--- src/rtl/cpu_pkg.sv ---
// rtl/cpu_pkg.sv - shared register-file constants, types and address-hit helper
package cpu_pkg;

  localparam int DW   = 16;
  localparam int NREG = 8;
  localparam int AW   = 3;

  typedef logic [AW-1:0] reg_addr_t;
  typedef logic [DW-1:0] reg_data_t;

  localparam reg_addr_t ZERO_REG = '0;

  // True when an enabled access targets addr and addr is not the hardwired zero register.
  function automatic logic addr_hit(input logic en, input reg_addr_t a, input reg_addr_t addr);
    return en && (a == addr) && (addr != ZERO_REG);
  endfunction

endpackage

--- src/rtl/regfile_rd_if.sv ---
// rtl/regfile_rd_if.sv - decode/writeback bundle for the register file read side
interface regfile_rd_if import cpu_pkg::*; ();

  logic      rd_en;
  reg_addr_t rs_addr;
  reg_addr_t rt_addr;
  reg_data_t rs_data;
  reg_data_t rt_data;
  logic      rs_busy;
  logic      rt_busy;
  logic      iss_en;
  reg_addr_t iss_addr;
  logic      wr_en;
  reg_addr_t wr_addr;
  reg_data_t wr_data;

  modport master (
    output rd_en, rs_addr, rt_addr, iss_en, iss_addr, wr_en, wr_addr, wr_data,
    input  rs_data, rt_data, rs_busy, rt_busy
  );

  modport slave (
    input  rd_en, rs_addr, rt_addr, iss_en, iss_addr, wr_en, wr_addr, wr_data,
    output rs_data, rt_data, rs_busy, rt_busy
  );

endinterface

--- src/rtl/regfile_word.sv ---
// rtl/regfile_word.sv - one DW-bit register with load enable and synchronous reset
module regfile_word import cpu_pkg::*; (
  input  logic      CLK,
  input  logic      RST,
  input  logic      ld,
  input  reg_data_t d,
  output reg_data_t q
);

  always_ff @(posedge CLK) begin
    if (RST)
      q <= '0;
    else if (ld)
      q <= d;
  end

endmodule

--- src/rtl/regfile_rd.sv ---
// rtl/regfile_rd.sv - 8x16 register file, two registered read ports, busy scoreboard
// REGFILE_BYPASS_EN: same-cycle write-through of writeback data/busy-clear onto read ports
module regfile_rd import cpu_pkg::*; (
  input  logic         CLK,
  input  logic         RST,
  regfile_rd_if.slave  rf
);

  reg_data_t        words [NREG];
  logic [NREG-1:0]  busy;
  logic [NREG-1:0]  busy_nxt;
  reg_data_t        rs_data_d;
  reg_data_t        rt_data_d;
  logic             rs_busy_d;
  logic             rt_busy_d;

  assign words[0] = '0;

  for (genvar g = 1; g < NREG; g++) begin : g_word
    regfile_word u_word (
      .CLK (CLK),
      .RST (RST),
      .ld  (rf.wr_en && (rf.wr_addr == reg_addr_t'(g))),
      .d   (rf.wr_data),
      .q   (words[g])
    );
  end

  // Issue is applied after the writeback clear so a same-cycle issue wins.
  always_comb begin
    busy_nxt = busy;
    if (rf.wr_en)
      busy_nxt[rf.wr_addr] = 1'b0;
    if (rf.iss_en && (rf.iss_addr != ZERO_REG))
      busy_nxt[rf.iss_addr] = 1'b1;
  end

  always_ff @(posedge CLK) begin
    if (RST)
      busy <= '0;
    else
      busy <= busy_nxt;
  end

  always_comb begin
    rs_data_d = words[rf.rs_addr];
    rt_data_d = words[rf.rt_addr];
`ifdef REGFILE_BYPASS_EN
    if (addr_hit(rf.wr_en, rf.wr_addr, rf.rs_addr))
      rs_data_d = rf.wr_data;
    if (addr_hit(rf.wr_en, rf.wr_addr, rf.rt_addr))
      rt_data_d = rf.wr_data;
    rs_busy_d = busy_nxt[rf.rs_addr];
    rt_busy_d = busy_nxt[rf.rt_addr];
`else
    // Writeback clear is not visible yet; a same-cycle issue still flags the operand.
    rs_busy_d = busy[rf.rs_addr] | addr_hit(rf.iss_en, rf.iss_addr, rf.rs_addr);
    rt_busy_d = busy[rf.rt_addr] | addr_hit(rf.iss_en, rf.iss_addr, rf.rt_addr);
`endif
  end

  always_ff @(posedge CLK) begin
    if (RST) begin
      rf.rs_data <= '0;
      rf.rt_data <= '0;
      rf.rs_busy <= 1'b0;
      rf.rt_busy <= 1'b0;
    end else if (rf.rd_en) begin
      rf.rs_data <= rs_data_d;
      rf.rt_data <= rt_data_d;
      rf.rs_busy <= rs_busy_d;
      rf.rt_busy <= rt_busy_d;
    end
  end

endmodule

--- src/flat_wrapper.sv ---
// flat-port wrapper written by rule: the top's interface ports become plain ports
module regfile_rd_flat import cpu_pkg::*;
  (CLK, RST, rf_rd_en, rf_rs_addr, rf_rt_addr, rf_iss_en, rf_iss_addr, rf_wr_en, rf_wr_addr, rf_wr_data, rf_rs_data, rf_rt_data, rf_rs_busy, rf_rt_busy);
  regfile_rd_if rf_i ();
  input  logic CLK;
  input  logic RST;
  input wire logic [$bits(rf_i.rd_en)-1:0] rf_rd_en;
  input wire logic [$bits(rf_i.rs_addr)-1:0] rf_rs_addr;
  input wire logic [$bits(rf_i.rt_addr)-1:0] rf_rt_addr;
  input wire logic [$bits(rf_i.iss_en)-1:0] rf_iss_en;
  input wire logic [$bits(rf_i.iss_addr)-1:0] rf_iss_addr;
  input wire logic [$bits(rf_i.wr_en)-1:0] rf_wr_en;
  input wire logic [$bits(rf_i.wr_addr)-1:0] rf_wr_addr;
  input wire logic [$bits(rf_i.wr_data)-1:0] rf_wr_data;
  output wire logic [$bits(rf_i.rs_data)-1:0] rf_rs_data;
  output wire logic [$bits(rf_i.rt_data)-1:0] rf_rt_data;
  output wire logic [$bits(rf_i.rs_busy)-1:0] rf_rs_busy;
  output wire logic [$bits(rf_i.rt_busy)-1:0] rf_rt_busy;
  assign rf_i.rd_en = rf_rd_en;
  assign rf_i.rs_addr = rf_rs_addr;
  assign rf_i.rt_addr = rf_rt_addr;
  assign rf_i.iss_en = rf_iss_en;
  assign rf_i.iss_addr = rf_iss_addr;
  assign rf_i.wr_en = rf_wr_en;
  assign rf_i.wr_addr = rf_wr_addr;
  assign rf_i.wr_data = rf_wr_data;
  assign rf_rs_data = rf_i.rs_data;
  assign rf_rt_data = rf_i.rt_data;
  assign rf_rs_busy = rf_i.rs_busy;
  assign rf_rt_busy = rf_i.rt_busy;
  regfile_rd u_core (.CLK(CLK), .RST(RST), .rf(rf_i));
endmodule
--- config.mk ---
export PLATFORM = asap7
export DESIGN_NAME = regfile_rd_flat
export DESIGN_NICKNAME = d
export VERILOG_FILES = /design/src/rtl/cpu_pkg.sv /design/src/rtl/regfile_rd_if.sv /design/src/rtl/regfile_word.sv /design/src/rtl/regfile_rd.sv /design/src/flat_wrapper.sv
export SDC_FILE = /design/constraint.sdc
export NUM_CORES = 1
export LEC_CHECK = 0
export ABC_AREA = 1
export BUFFER_PORTS_ARGS = -buffer_cell BUFx2_ASAP7_75t_R
export CORE_MARGIN = 1
export CORE_UTILIZATION = 46
export CORNER = BC
export CTS_BUF_LIST = BUFx4_ASAP7_75t_R BUFx8_ASAP7_75t_R
export DETAILED_ROUTE_END_ITERATION = 8
export PLACE_DENSITY = 0.63
export SYNTH_ARGS = -nofsm -noshare
export SYNTH_HDL_FRONTEND = slang
export SYNTH_SLANG_ARGS = --single-unit
--- constraint.sdc ---
# times in ps, capacitances in fF
create_clock -name CLK -period 270 [get_ports CLK]
set_clock_uncertainty 20 [all_clocks]
set_input_delay 0 -clock CLK [delete_from_list [all_inputs] [get_ports CLK]]
set_output_delay 0 -clock CLK [all_outputs]
set_load 1 [all_outputs]
-- Word level (Yosys, flattened, before mapping)
Cells that the tools add are included.
- eq/ne operators: 9
- $lt $le $gt $ge: 8
- bitwise operators: 7
- reduce and logical (&&, ||, !) cells: 17
- muxes and demuxes: 16
- operators by type and width (kind ; number):
    16-bit binary-select mux with 3-bit select ; 2
    16-bit 2-to-1 mux ; 4
    3-bit by 4-bit less-than comparator with 1-bit output, second input constant ; 4
    8-bit 2-to-1 mux ; 2
    1-bit logical AND ; 14
    3-bit equality test, second input constant ; 4
    3-bit nonzero test ; 3
    8-bit AND ; 1
    4-bit >= comparator, second input constant ; 2
    3-bit NOT with 4-bit output ; 2
    8-bit NOT ; 1
    8-bit OR ; 1
    1-bit binary-select mux with 3-bit select ; 2
    1-bit demux with 3-bit select ; 2
    3-bit by 2-bit equality test with 1-bit output, second input constant ; 2
    3-bit equality test ; 2
    3-bit by 1-bit >= comparator with 1-bit output, second input constant ; 2
    1-bit 2-to-1 mux ; 4
    3-bit by 1-bit equality test with 1-bit output, second input constant ; 1
    1-bit OR ; 2
- bits of input ports: 33
- word-level logic and storage cells: 69
- register bits after elaboration: 154

-- Logic depth before layout (Yosys ltp)
Gate-level depths: netlist of run 1.
- depth in word-level cells: 9
- depth in mapped cells: 8
- gate-level depth less buffers: 6

-- Modules after synthesis
A second synthesis of run 1 with hierarchy kept.
- cell total of the unflattened synthesis: 1414
- area total of the unflattened synthesis: 168.107 µm²
- by module, submodules not included (module ; sequential area each (µm²) ; times used ; area each (µm²) ; cells each):
    regfile_word ; 4.666 ; 7 ; 12.262 ; 86
    regfile_rd ; 12.247 ; 1 ; 82.275 ; 812

-- Worst setup path before layout of run 1
OpenSTA, ideal clock, no wires.
- path kind: reg2reg
- from: register u_core.g_word[5].u_word.q[15]
- to: register, netlist name u_core.rf.rs_data[15]
- required time: 235.6 ps
- path buffers: 0
- data arrival time: 94.0 ps
- stages on the path, launching flop included: 6
- period minus slack after synthesis: 128.4 ps
- path slack: 141.6 ps
- library setup time: 14.4 ps
- cell sequence: DFFHQNx1 OAI21x1 NOR2x1 OAI21x1 NAND2x1 AOI21x1
- longest elaborated chain between the ends: 3
- ends and longest elaborated chain (what ; RTL line ; RTL):
    start, declared ; regfile_word.sv:7 ; output reg_data_t q
    start signal, assigned ; regfile_word.sv:12 ; q <= '0;
    start signal, assigned ; regfile_word.sv:14 ; q <= d;
    16-bit binary-select mux with 3-bit select ; regfile_rd.sv:46 ; rs_data_d = words[rf.rs_addr];
    16-bit 2-to-1 mux (implied by the code) (2 in series) ; regfile_rd.sv:46 ;
Every way passes these cells. The select of a mux whose other input is x is not followed.
A chain may end at the register's enable or synchronous reset.

-- Final worst setup path of run 1
- from: input port rf_wr_addr[1]
- to: register u_core.g_word[5].u_word.q[8]
- longest elaborated chain between the ends: 2
- ends and longest elaborated chain (what ; RTL line ; RTL):
    start, declared ; flat_wrapper.sv:13 ; input wire logic [$bits(rf_i.wr_addr)-1:0] rf_wr_addr;
    3-bit equality test ; regfile_rd.sv:23 ; .ld (rf.wr_en && (rf.wr_addr == reg_addr_t'(g))),
    1-bit logical AND ; regfile_rd.sv:23 ;
Every way passes these cells.

==> impl_metrics.env, run 1 <==
export IMPL_yosys_warnings=1
export IMPL_dp_cells=1223
export IMPL_synthTopCellsByArea="DFFHQNx1, AOI21x1, NOR2x1, OAI21x1, OA21x2"
export IMPL_hpwl_um=1990
export IMPL_firstDrtPassIters=4
export IMPL_clkTransAtPathRegs_ps=19
export IMPL_yosysTopAreaCell="DFFHQNx1"
export IMPL_setup_viol=0
export IMPL_cts_tree="built"
export IMPL_cp_required_ps=299
export IMPL_drt_wirelength_per_cell_um=2.20
export IMPL_power_density_nw_per_um2=13000
export IMPL_path_common_cell="BUFx2"
export IMPL_vias=10300
export IMPL_cts_sinks=154
export IMPL_cp_slowest_cell="BUFx2"
export IMPL_synth_top_area_frac=0.324
export IMPL_ys_seq_area_frac=0.324
export IMPL_grt_overflow=0
export IMPL_grt_pass1_vias=9245
export IMPL_dieWidth_um=19.4
export IMPL_layout_min_cycle_time_ps=191
export IMPL_hold_violations=0
export IMPL_drv_cap=0
export IMPL_diodes=0
export IMPL_gp_congestion=0.569
export IMPL_wl_m3_um=1480
export IMPL_fp_row_count=63
export IMPL_status="finished clean"
export IMPL_end_kind="flop"
export IMPL_yosysUniqueCellTypes=28
export IMPL_p_leak_nw=91.8
export IMPL_period_share=0.707
export IMPL_fin_setup_tns_ps=0
export IMPL_slew_headroom=0.376
export IMPL_die_height_um=19.4
export IMPL_ant_nets=0
export IMPL_final_max_slew_viol_count=0
export IMPL_syn_num_nets=1133
export IMPL_drive_gt1_frac=0.359
export IMPL_wl_m4_um=288
export IMPL_synth_most_common_cell="NOR2x1"
export IMPL_nets=1348
export IMPL_synthArstFlopShare=0
export IMPL_peakVddDrop_uv=4430
export IMPL_synth_ff_type="DFFHQNx1"
export IMPL_clock_path_buffers=2
export IMPL_drcViolationCount=0
export IMPL_start_util=0.471
export IMPL_wirelength_um=3200
export IMPL_final_cell_area_um2=160
export IMPL_die_area_um2=375
export IMPL_synthToLayoutAreaGrowth_pct=15.4
export IMPL_cts_buffers=17
export IMPL_slowest_delay_ps=37
export IMPL_route_detailed_vias_per_inst=7.05
export IMPL_layoutNonFillerInstCount=1454
export IMPL_min_path_type="in -> reg"
export IMPL_core_area_um2=294
export IMPL_clk_latency_ps=62
export IMPL_grt_use_total=0.107
export IMPL_power_w=0.00208
export IMPL_drt_iter0_markers=112
export IMPL_synth_area_um2=139
export IMPL_io_buffer_count=66
export IMPL_crit_arrival_ps=220
export IMPL_synth_area_per_cell_um2=0.126
export IMPL_tightest_slew_ps=200
export IMPL_cts_htree_levels=4
export IMPL_crit_type="in -> reg"
export IMPL_synth_seq_cells=154
export IMPL_path_cells="BUFx2 > BUFx2 > BUFx2 > BUFx2 > BUFx2 > BUFx2 > NOR2x2 > BUFx2 > NAND2x2 > BUFx2 > OA21x2 > BUFx2"
export IMPL_cts_root_buf="BUFx4"
export IMPL_holdWs_ps=1.31
export IMPL_worstPathMaxFanout=18
export IMPL_synthTopCellsByCount="NOR2x1, AOI21x1, DFFHQNx1"
export IMPL_synth_cells=1100
export IMPL_timing_fmax_mhz=5240
export IMPL_grt_max_degree=61
export IMPL_grt_pass1_wl_um=4980
export IMPL_m2_length_um=1370
export IMPL_dpl_cell_area_um2=141
export IMPL_startpoint_type="input pin"
export IMPL_io_pins=67
export IMPL_rsz0062_at_grt="no"
[power by group]
group          switching [W]  internal (W)  leakage [nW]
Clock               0.000364      0.000341          3.66
Combinational       0.000255      0.000177          62.9
Sequential         0.0000322      0.000906          25.2
Total               0.000652       0.00142          91.8
[cell families after synthesis]
kind of cell | count (synthesis) | share of synthesized area
AOI/OAI and AO/OA | 464 | 0.379
xor gates and xnor gates | 2 | 0.00231
buffers and inverters | 159 | 0.0857
DFF | 154 | 0.324
and+or+nand+nor | 321 | 0.209
[layout make-up]
| class | count | area [um^2] |
|---|---|---|
| clock buffers | 20 | 3.28 |
| clock inverters | 12 | 1.52 |
| fillers | 1642 | 134 |
| inverters | 72 | 3.43 |
| multi-input cells | 787 | 81.8 |
| flip-flops and latches | 154 | 44.9 |
| well taps | 126 | 3.67 |
| repair buffers | 283 | 21.3 |
[repair_timing]
item | CTS | global route
hold endpoints to repair | 154 | 0
gates resized for setup | 0 | 0
hold buffers | 199 | 0
setup buffers | 0 | 0
[path summary, 6_finish.rpt]
| path | to | cells past startpoint | slack [ps] | start |
|---|---|---|---|---|
| max | u_core.g_word[5].u_word.q[8] | 12 | 79 | rf_wr_addr[1] |
| min | u_core.g_word[7].u_word.q[13] | 7 | 1 | rf_wr_data[13] |
| max reg2reg | u_core.rf.rs_data[3] | 8 | 88 | u_core.g_word[5].u_word.q[3] |
| min reg2reg | u_core.rf.rs_data[12] | 3 | 25 | u_core.rf.rs_data[12] |
[state kept, by name, summed over array words and instances (netlist names)]
register                cells
u_core.g_word.u_word.q    112
u_core.rf.rt_busy           1
u_core.busy                 8
u_core.rf.rs_busy           1
u_core.rf.rt_data          16
u_core.rf.rs_data          16
[metrics by stage]
step | setup WS (ps) | utilization
after detailed placement | 80.9 | 0.478
after floorplan | 142 | -
after CTS | 83.8 | 0.544
after global placement | 80.5 | 0.478
after global routing | 77.3 | 0.544
final | 79.2 | 0.544
[critical path, delay by kind of cell]
kind	cells	cell delay (ps)
AO/OA/AOI/OAI	1	21
buffers and inverters	9	147
AND/OR/NAND/NOR	2	43
[per-layer routing]
| metal | share of wire | track usage |
|---|---|---|
| M4 | 0.090 | 0.0283 |
| M2 | 0.43 | 0.270 |
| M6 | 0 | 0 |
| M7 | 0 | 0 |
| M5 | 0.018 | 0.0193 |
| M3 | 0.46 | 0.206 |
[placed cells by master, fill, tap and decap left out, drive strengths merged]
cell | synthesis | routed
OA211 | 16 | 16
XOR2 | 2 | 2
OAI21 | 140 | 140
CKINVDC | 0 | 2
AND4 | 1 | 1
BUF | 87 | 303
OAI22 | 2 | 2
AO22 | 6 | 6
AND3 | 3 | 3
AOI21 | 182 | 182
NAND2 | 89 | 89
AOI211 | 1 | 1
INV | 72 | 82
AO21 | 4 | 4
NOR2 | 219 | 219
DFFHQN | 154 | 154
AND2 | 9 | 9
OA21 | 113 | 113
No activity file was read; power rests on OpenSTA's default activity.
==> inputs of run 2 (changes only) <==
==> constraint.sdc (replaced) <==
# times in ps, capacitances in fF
create_clock -name CLK -period 180 [get_ports CLK]
set_clock_uncertainty 20 [all_clocks]
set_input_delay 0 -clock CLK [delete_from_list [all_inputs] [get_ports CLK]]
set_output_delay 0 -clock CLK [all_outputs]
set_load 1 [all_outputs]
==> run 2 against run 1 <==
Compared with the run above: clock power rose by 41%; global-route usage increased by 0.52 points; largest power group unchanged; via count up 1.7%; register-to-register slack got worse by 79 ps; final area rose by 1.9%; total power up 48%; count of clock-buffer cells in the layout down 1.
==> impl_metrics.env, run 2 (synthesis gave the netlist of run 1 again) <==
export IMPL_clk_latency_ps=60
export IMPL_cts_sinks=154
export IMPL_regToRegEndpoint="u_core.rf.rt_data[7]"
export IMPL_power_density_nw_per_um2=18900
export IMPL_cp_required_ps=213
export IMPL_crit_family="flip-flops"
export IMPL_grt_max_degree=38
export IMPL_startpoint_type="flop"
export IMPL_status="finished clean"
export IMPL_utilization=0.554
export IMPL_drive_gt1_frac=0.370
export IMPL_die_area_um2=375
export IMPL_peakVddDrop_uv=6430
export IMPL_cts_root_buf="BUFx4"
export IMPL_fin_setup_tns_ps=0
export IMPL_core_area_um2=294
export IMPL_drcViolationCount=0
export IMPL_drv_cap=0
export IMPL_setup_viol=0
export IMPL_r2r_start="u_core.g_word[5].u_word.q[7]"
export IMPL_drt_iter0_markers=141
export IMPL_cts_tree="built"
export IMPL_timing_fmax_mhz=5870
export IMPL_fillCellCount=1647
export IMPL_layout_min_cycle_time_ps=170
export IMPL_path_buf_inv=3
export IMPL_crit_type="reg -> reg"
export IMPL_gp_congestion=0.559
export IMPL_p_leak_nw=96.0
export IMPL_min_path_type="in -> reg"
export IMPL_reg2reg_depth=8
export IMPL_layoutNonFillerInstCount=1477
export IMPL_hold_depth=8
export IMPL_start_util=0.471
export IMPL_die_height_um=19.4
export IMPL_rsz0062_at_grt="no"
export IMPL_grt_pass1_wl_um=5220
export IMPL_path_cells="OAI21x1 > NOR2x1 > OAI21x1 > BUFx2 > NAND2x1 > BUFx2 > AOI21x1 > BUFx2"
export IMPL_slowest_delay_ps=48
export IMPL_largest_reg_flops=112
export IMPL_final_cell_mix="BUFx2, NOR2x1, AOI21x1"
export IMPL_period_share=0.946
export IMPL_dieWidth_um=19.4
export IMPL_vias=10400
export IMPL_fp_row_count=63
export IMPL_final_common_cell="BUFx2"
export IMPL_worstPathMaxFanout=3
export IMPL_io_pins=67
export IMPL_cts_htree_levels=4
export IMPL_firstDrtPassIters=3
export IMPL_final_max_slew_viol_count=0
export IMPL_end_kind="flop"
export IMPL_dp_cells=1252
export IMPL_clkTransAtPathRegs_ps=17
export IMPL_grt_pass1_vias=9487
export IMPL_slew_headroom=0.545
export IMPL_min_delay_start="rf_rt_addr[0]"
export IMPL_reg_largest_list="u_core.g_word.u_word.q: 112 flops, u_core.rf.rs_data: 16 flops, u_core.rf.rt_data: 16 flops"
export IMPL_drt_wirelength_per_cell_um=2.27
export IMPL_worstHoldEndpoint="u_core.rf.rt_data[0]"
export IMPL_io_buffer_count=66
export IMPL_hpwl_um=2170
export IMPL_cp_slowest_cell="DFFHQNx1"
export IMPL_tightest_slew_ps=146
export IMPL_cts_buffers=17
export IMPL_nets=1373
export IMPL_ant_nets=0
export IMPL_top_register="u_core.g_word.u_word.q"
export IMPL_synthToLayoutAreaGrowth_pct=17.6
export IMPL_wirelength_um=3350
export IMPL_hold_violations=0
export IMPL_diodes=0
export IMPL_rrSetupSlack_ps=10
export IMPL_holdWs_ps=1.72
export IMPL_grt_overflow=0
export IMPL_route_detailed_vias_per_inst=7.06
export IMPL_grt_use_total=0.113
export IMPL_path_common_cell="BUFx2"
export IMPL_clock_path_buffers=2
export IMPL_crit_arrival_ps=204
## run 2: cell count changes in the layout (fill, tap and decap cells not counted), moves of 2 or more
cell    delta
INVx4      -3
INVx5      +2
BUFx2      -6
BUFx3     +14
INVx6      -2
BUFx6f    +15
INVx3      +2
## run 2: power by group
| group | switching [W] | internal, W | total, W | leakage [nW] |
|---|---|---|---|---|
| logic | 0.000389 | 0.000278 | 0.000667 | 67.5 |
| registers | 0.0000493 | 0.00136 | 0.00141 | 25.2 |
| clock network | 0.000519 | 0.000477 | 0.000996 | 3.31 |
## run 2: cell type report
type | instances | area, um^2 | share of cell area
Clock buffer | 19 | 3.11 | 0.0191
Clock inverter | 11 | 1.11 | 0.00680
Inverter | 72 | 3.43 | 0.0210
Multi-Input combinational cell | 787 | 81.8 | 0.502
Sequential cell | 154 | 44.9 | 0.276
Tap cell | 126 | 3.67 | 0.0225
Timing Repair Buffer | 308 | 24.9 | 0.153
## run 2: how the worst max path moves through the flow
stage | from | to | slack [ps] | cells past startpoint
2_1_floorplan | u_core.g_word[5].u_word.q[15] | u_core.rf.rs_data[15] | 52 | 5
5_1_grt | u_core.g_word[7].u_word.q[7] | u_core.rf.rt_data[7] | 4 | 8
4_1_cts | RST | u_core.g_word[6].u_word.q[11] | 0.6 | 9
6_report | u_core.g_word[5].u_word.q[7] | u_core.rf.rt_data[7] | 10 | 8
3_3_place_gp | rf_rt_addr[1] | u_core.rf.rt_data[9] | 20 | 8
3_5_place_dp | rf_rt_addr[0] | u_core.rf.rt_data[8] | 20 | 7
## run 2: tightest hold or removal path, cell delays in order
cell and delay (ps):
BUFx2 10, BUFx2 13, BUFx6f 24, OAI21x1 10, NOR2x1 9, OAI21x1 7, NAND2x1 10, AOI21x1 7
## run 2: what timing repair did
| item | in CTS | in global routing |
|---|---|---|
| gates resized for setup | 0 | 3 |
| setup buffers | 0 | 0 |
| endpoints found under the setup margin | 0 | 3 |
| endpoints found under the hold margin | 154 | 5 |
| hold buffers | 192 | 4 |
## run 2: per-stage QoR
stage	setup WS, ps	instance area, um^2	power [W]
after global placement	20.4	144	0.00202
after global routing	4.46	163	0.00314
after CTS	0.643	163	0.00308
final	9.65	163	0.00307
after floorplan	51.6	139	0.00192
after detailed placement	19.8	144	0.00202
## run 2: per-layer routing
layer | routed length (um) | GRT usage | part of all wire | vias up
M4 | 271 | 0.0208 | 0.081 | 44
M5 | 42 | 0.0155 | 0.013 | 0
M3 | 1620 | 0.225 | 0.48 | 456
M1 | - | - | - | 4124
M7 | 0 | 0 | 0 | -
M6 | 0 | 0 | 0 | 0
M2 | 1420 | 0.284 | 0.42 | 5808
==> inputs of run 3 (changes only) <==
--- a/config.mk
+++ b/config.mk
@@ -5,14 +5,13 @@
 export SDC_FILE = /design/constraint.sdc
 export NUM_CORES = 1
 export LEC_CHECK = 0
-export ABC_AREA = 1
 export BUFFER_PORTS_ARGS = -buffer_cell BUFx2_ASAP7_75t_R
 export CORE_MARGIN = 1
 export CORE_UTILIZATION = 46
 export CORNER = BC
 export CTS_BUF_LIST = BUFx4_ASAP7_75t_R BUFx8_ASAP7_75t_R
 export DETAILED_ROUTE_END_ITERATION = 8
-export PLACE_DENSITY = 0.63
+export PLACE_DENSITY = 0.64
 export SYNTH_ARGS = -nofsm -noshare
 export SYNTH_HDL_FRONTEND = slang
 export SYNTH_SLANG_ARGS = --single-unit
==> run 3 against run 2 <==
Compared with the run above: die area down 12%; worst hold slack improved by 0.78 ps; via count is 6.4% lower; wire length decreased by 12%; combinational power shrank 17%; non-clock buffer count shrank 22; setup slack worse by 5.0 ps; total power decreased by 1.8%; critical path type is now in -> reg; critical endpoint is now u_core.g_word[1].u_word.q[8].
==> impl_metrics.env, run 3 <==
export IMPL_min_path_type="in -> reg"
export IMPL_path_cells="BUFx2 > BUFx2 > BUFx2 > BUFx2 > BUFx2 > BUFx2 > INVx2 > BUFx6f > OA211x2 > BUFx2"
export IMPL_synthTopCellsByArea="DFFHQNx1, OA211x2, NAND2x1, INVx1, AO221x1"
export IMPL_wirelength_um=2950
export IMPL_ant_nets=0
export IMPL_grt_busiest_layer="M2"
export IMPL_use_m3=0.214
export IMPL_grt_pass1_vias=8499
export IMPL_final_common_cell="BUFx2"
export IMPL_fin_setup_tns_ps=0
export IMPL_m4_usage=0.0227
export IMPL_p_leak_nw=94.1
export IMPL_power_density_nw_per_um2=21000
export IMPL_cts_sinks=154
export IMPL_dieWidth_um=18.2
export IMPL_fp_row_count=59
export IMPL_diodes=0
export IMPL_utilization=0.561
export IMPL_drive_gt1_frac=0.445
export IMPL_yosysUniqueCellTypes=25
export IMPL_final_cell_mix="BUFx2, NAND2x1, OA211x2"
export IMPL_layout_min_cycle_time_ps=175
export IMPL_drv_cap=0
export IMPL_top_register="u_core.g_word.u_word.q"
export IMPL_grt_overflow=0
export IMPL_ys_seq_area_frac=0.374
export IMPL_cts_htree_levels=4
export IMPL_core_area_um2=256
export IMPL_startpoint_type="input pin"
export IMPL_clk_latency_ps=59
export IMPL_clock_path_buffers=2
export IMPL_post_cts_resized=0
export IMPL_clkTransAtPathRegs_ps=16
export IMPL_power_w=0.00302
export IMPL_largest_reg_flops=112
export IMPL_synth_top_area_frac=0.374
export IMPL_firstDrtPassIters=5
export IMPL_slowest_delay_ps=50
export IMPL_status="finished clean"
export IMPL_synthTopCellsByCount="NAND2x1, OA211x2, DFFHQNx1"
export IMPL_use_m2=0.273
export IMPL_die_height_um=18.2
export IMPL_crit_type="in -> reg"
export IMPL_synth_area_per_cell_um2=0.123
export IMPL_synth_most_common_cell="NAND2x1"
export IMPL_synth_area_um2=120
export IMPL_tightest_slew_ps=88.2
export IMPL_end_kind="flop"
export IMPL_die_area_um2=329
export IMPL_vias=9768
export IMPL_fillCellCount=1400
export IMPL_setup_viol=0
export IMPL_hold_violations=0
export IMPL_path_common_cell="BUFx2"
export IMPL_period_share=0.974
export IMPL_hpwl_um=1820
export IMPL_final_max_slew_viol_count=0
export IMPL_yosys_warnings=1
export IMPL_reg_largest_list="u_core.g_word.u_word.q: 112 flops, u_core.rf.rs_data: 16 flops, u_core.rf.rt_data: 16 flops"
export IMPL_synthToLayoutAreaGrowth_pct=19.9
export IMPL_cp_slowest_cell="OA211x2"
export IMPL_peakVddDrop_uv=7170
export IMPL_crit_arrival_ps=206
export IMPL_grt_pass1_wl_um=4490
export IMPL_drt_wirelength_per_cell_um=2.22
export IMPL_synthArstFlopShare=0
export IMPL_yosysTopAreaCell="DFFHQNx1"
export IMPL_cts_tree="built"
export IMPL_timing_fmax_mhz=5700
export IMPL_synth_ff_type="DFFHQNx1"
export IMPL_drt_iter0_markers=266
export IMPL_synth_cells=979
export IMPL_worstPathMaxFanout=50
export IMPL_cp_required_ps=211
export IMPL_gp_congestion=0.551
export IMPL_cts_buffers=17
export IMPL_cts_root_buf="BUFx4"
export IMPL_drcViolationCount=0
export IMPL_grt_use_total=0.108
export IMPL_syn_num_nets=1012
export IMPL_rsz0062_at_grt="no"
export IMPL_slew_headroom=0.724
export IMPL_io_buffer_count=66
export IMPL_route_detailed_vias_per_inst=7.36
export IMPL_start_util=0.468
export IMPL_nets=1230
export IMPL_grt_max_degree=54
export IMPL_io_pins=67
export IMPL_synth_seq_cells=154
## run 3: cell types whose count changed after synthesis, moves of 38 or more
cell     before  now
AND4x1        1   39
AOI21x1     182    0
BUFx2        27   66
INVx1        63  119
NAND2x1      83  207
NOR2x1      213   34
OA211x2      16  188
OA21x2      113    2
OAI21x1     140    0
OR3x1         0   42
## run 3: per-stage QoR
stage | std cells | hold slack [ps] | area [um^2] | setup slack (ps)
floorplan | 979 | -23.7 | 120 | 9.33
global placement | 1124 | -4.18 | 127 | 10.5
detailed placement | 1124 | -4.20 | 127 | 9.38
CTS | 1328 | 0.439 | 144 | 10.5
global route | 1328 | 0.154 | 144 | 4.71
finish | 1328 | 2.50 | 144 | 4.64
## run 3: layout make-up
type                    count  area [um^2]  area share
multi-input cells         618         62.5       0.435
flip-flops and latches    154         44.9       0.312
well taps                 118         3.44      0.0239
clock inverters            13         1.34     0.00932
repair buffers            286         23.1       0.161
clock buffers              19         3.25      0.0226
inverters                 120         5.28      0.0367
## run 3: cell families (layout without fill, tap and decap cells)
| group | count (synthesis) | in the layout | share of synthesized area |
|---|---|---|---|
| AOI/OAI and AO/OA | 262 | 262 | 0.253 |
| buffers and inverters | 207 | 438 | 0.105 |
| and+or+nand+nor | 353 | 353 | 0.264 |
| DFF | 154 | 154 | 0.374 |
| xor gates and xnor gates | 3 | 3 | 0.00413 |
## run 3: path summary, 6_finish.rpt
kind | depth (start not counted) | from | slack [ps] | to
max reg2reg | 6 | u_core.busy[3] | 15 | u_core.rf.rs_busy
max | 10 | RST | 5 | u_core.g_word[1].u_word.q[8]
min | 6 | rf_rt_addr[1] | 2 | u_core.rf.rt_busy
min reg2reg | 2 | u_core.rf.rs_data[6] | 25 | u_core.rf.rs_data[6]
## run 3: metal layers
layer / wire length [um] / vias to the layer above
M1: - / 3825
M2: 1230 / 5310
M3: 1410 / 569
M4: 256 / 64
M5: 59 / 0
M6: 0 / 0
M7: 0 / -
## run 3: repair_timing
action                                 in CTS  in global routing
setup buffers                               0                  0
hold buffers                              172                  0
setup endpoints to repair                   0                  0
endpoints found under the hold margin     154                  0
## run 3: report_power, final
group	internal, W	switching [W]
clock network	0.000510	0.000539
logic	0.000291	0.000261
registers	0.00137	0.0000520
total	0.00217	0.000852
## run 3: worst max-delay path, delay by kind of cell
family                 cells  cell delay, ps
buffers and inverters      9             130
AO/OA/AOI/OAI              1              50
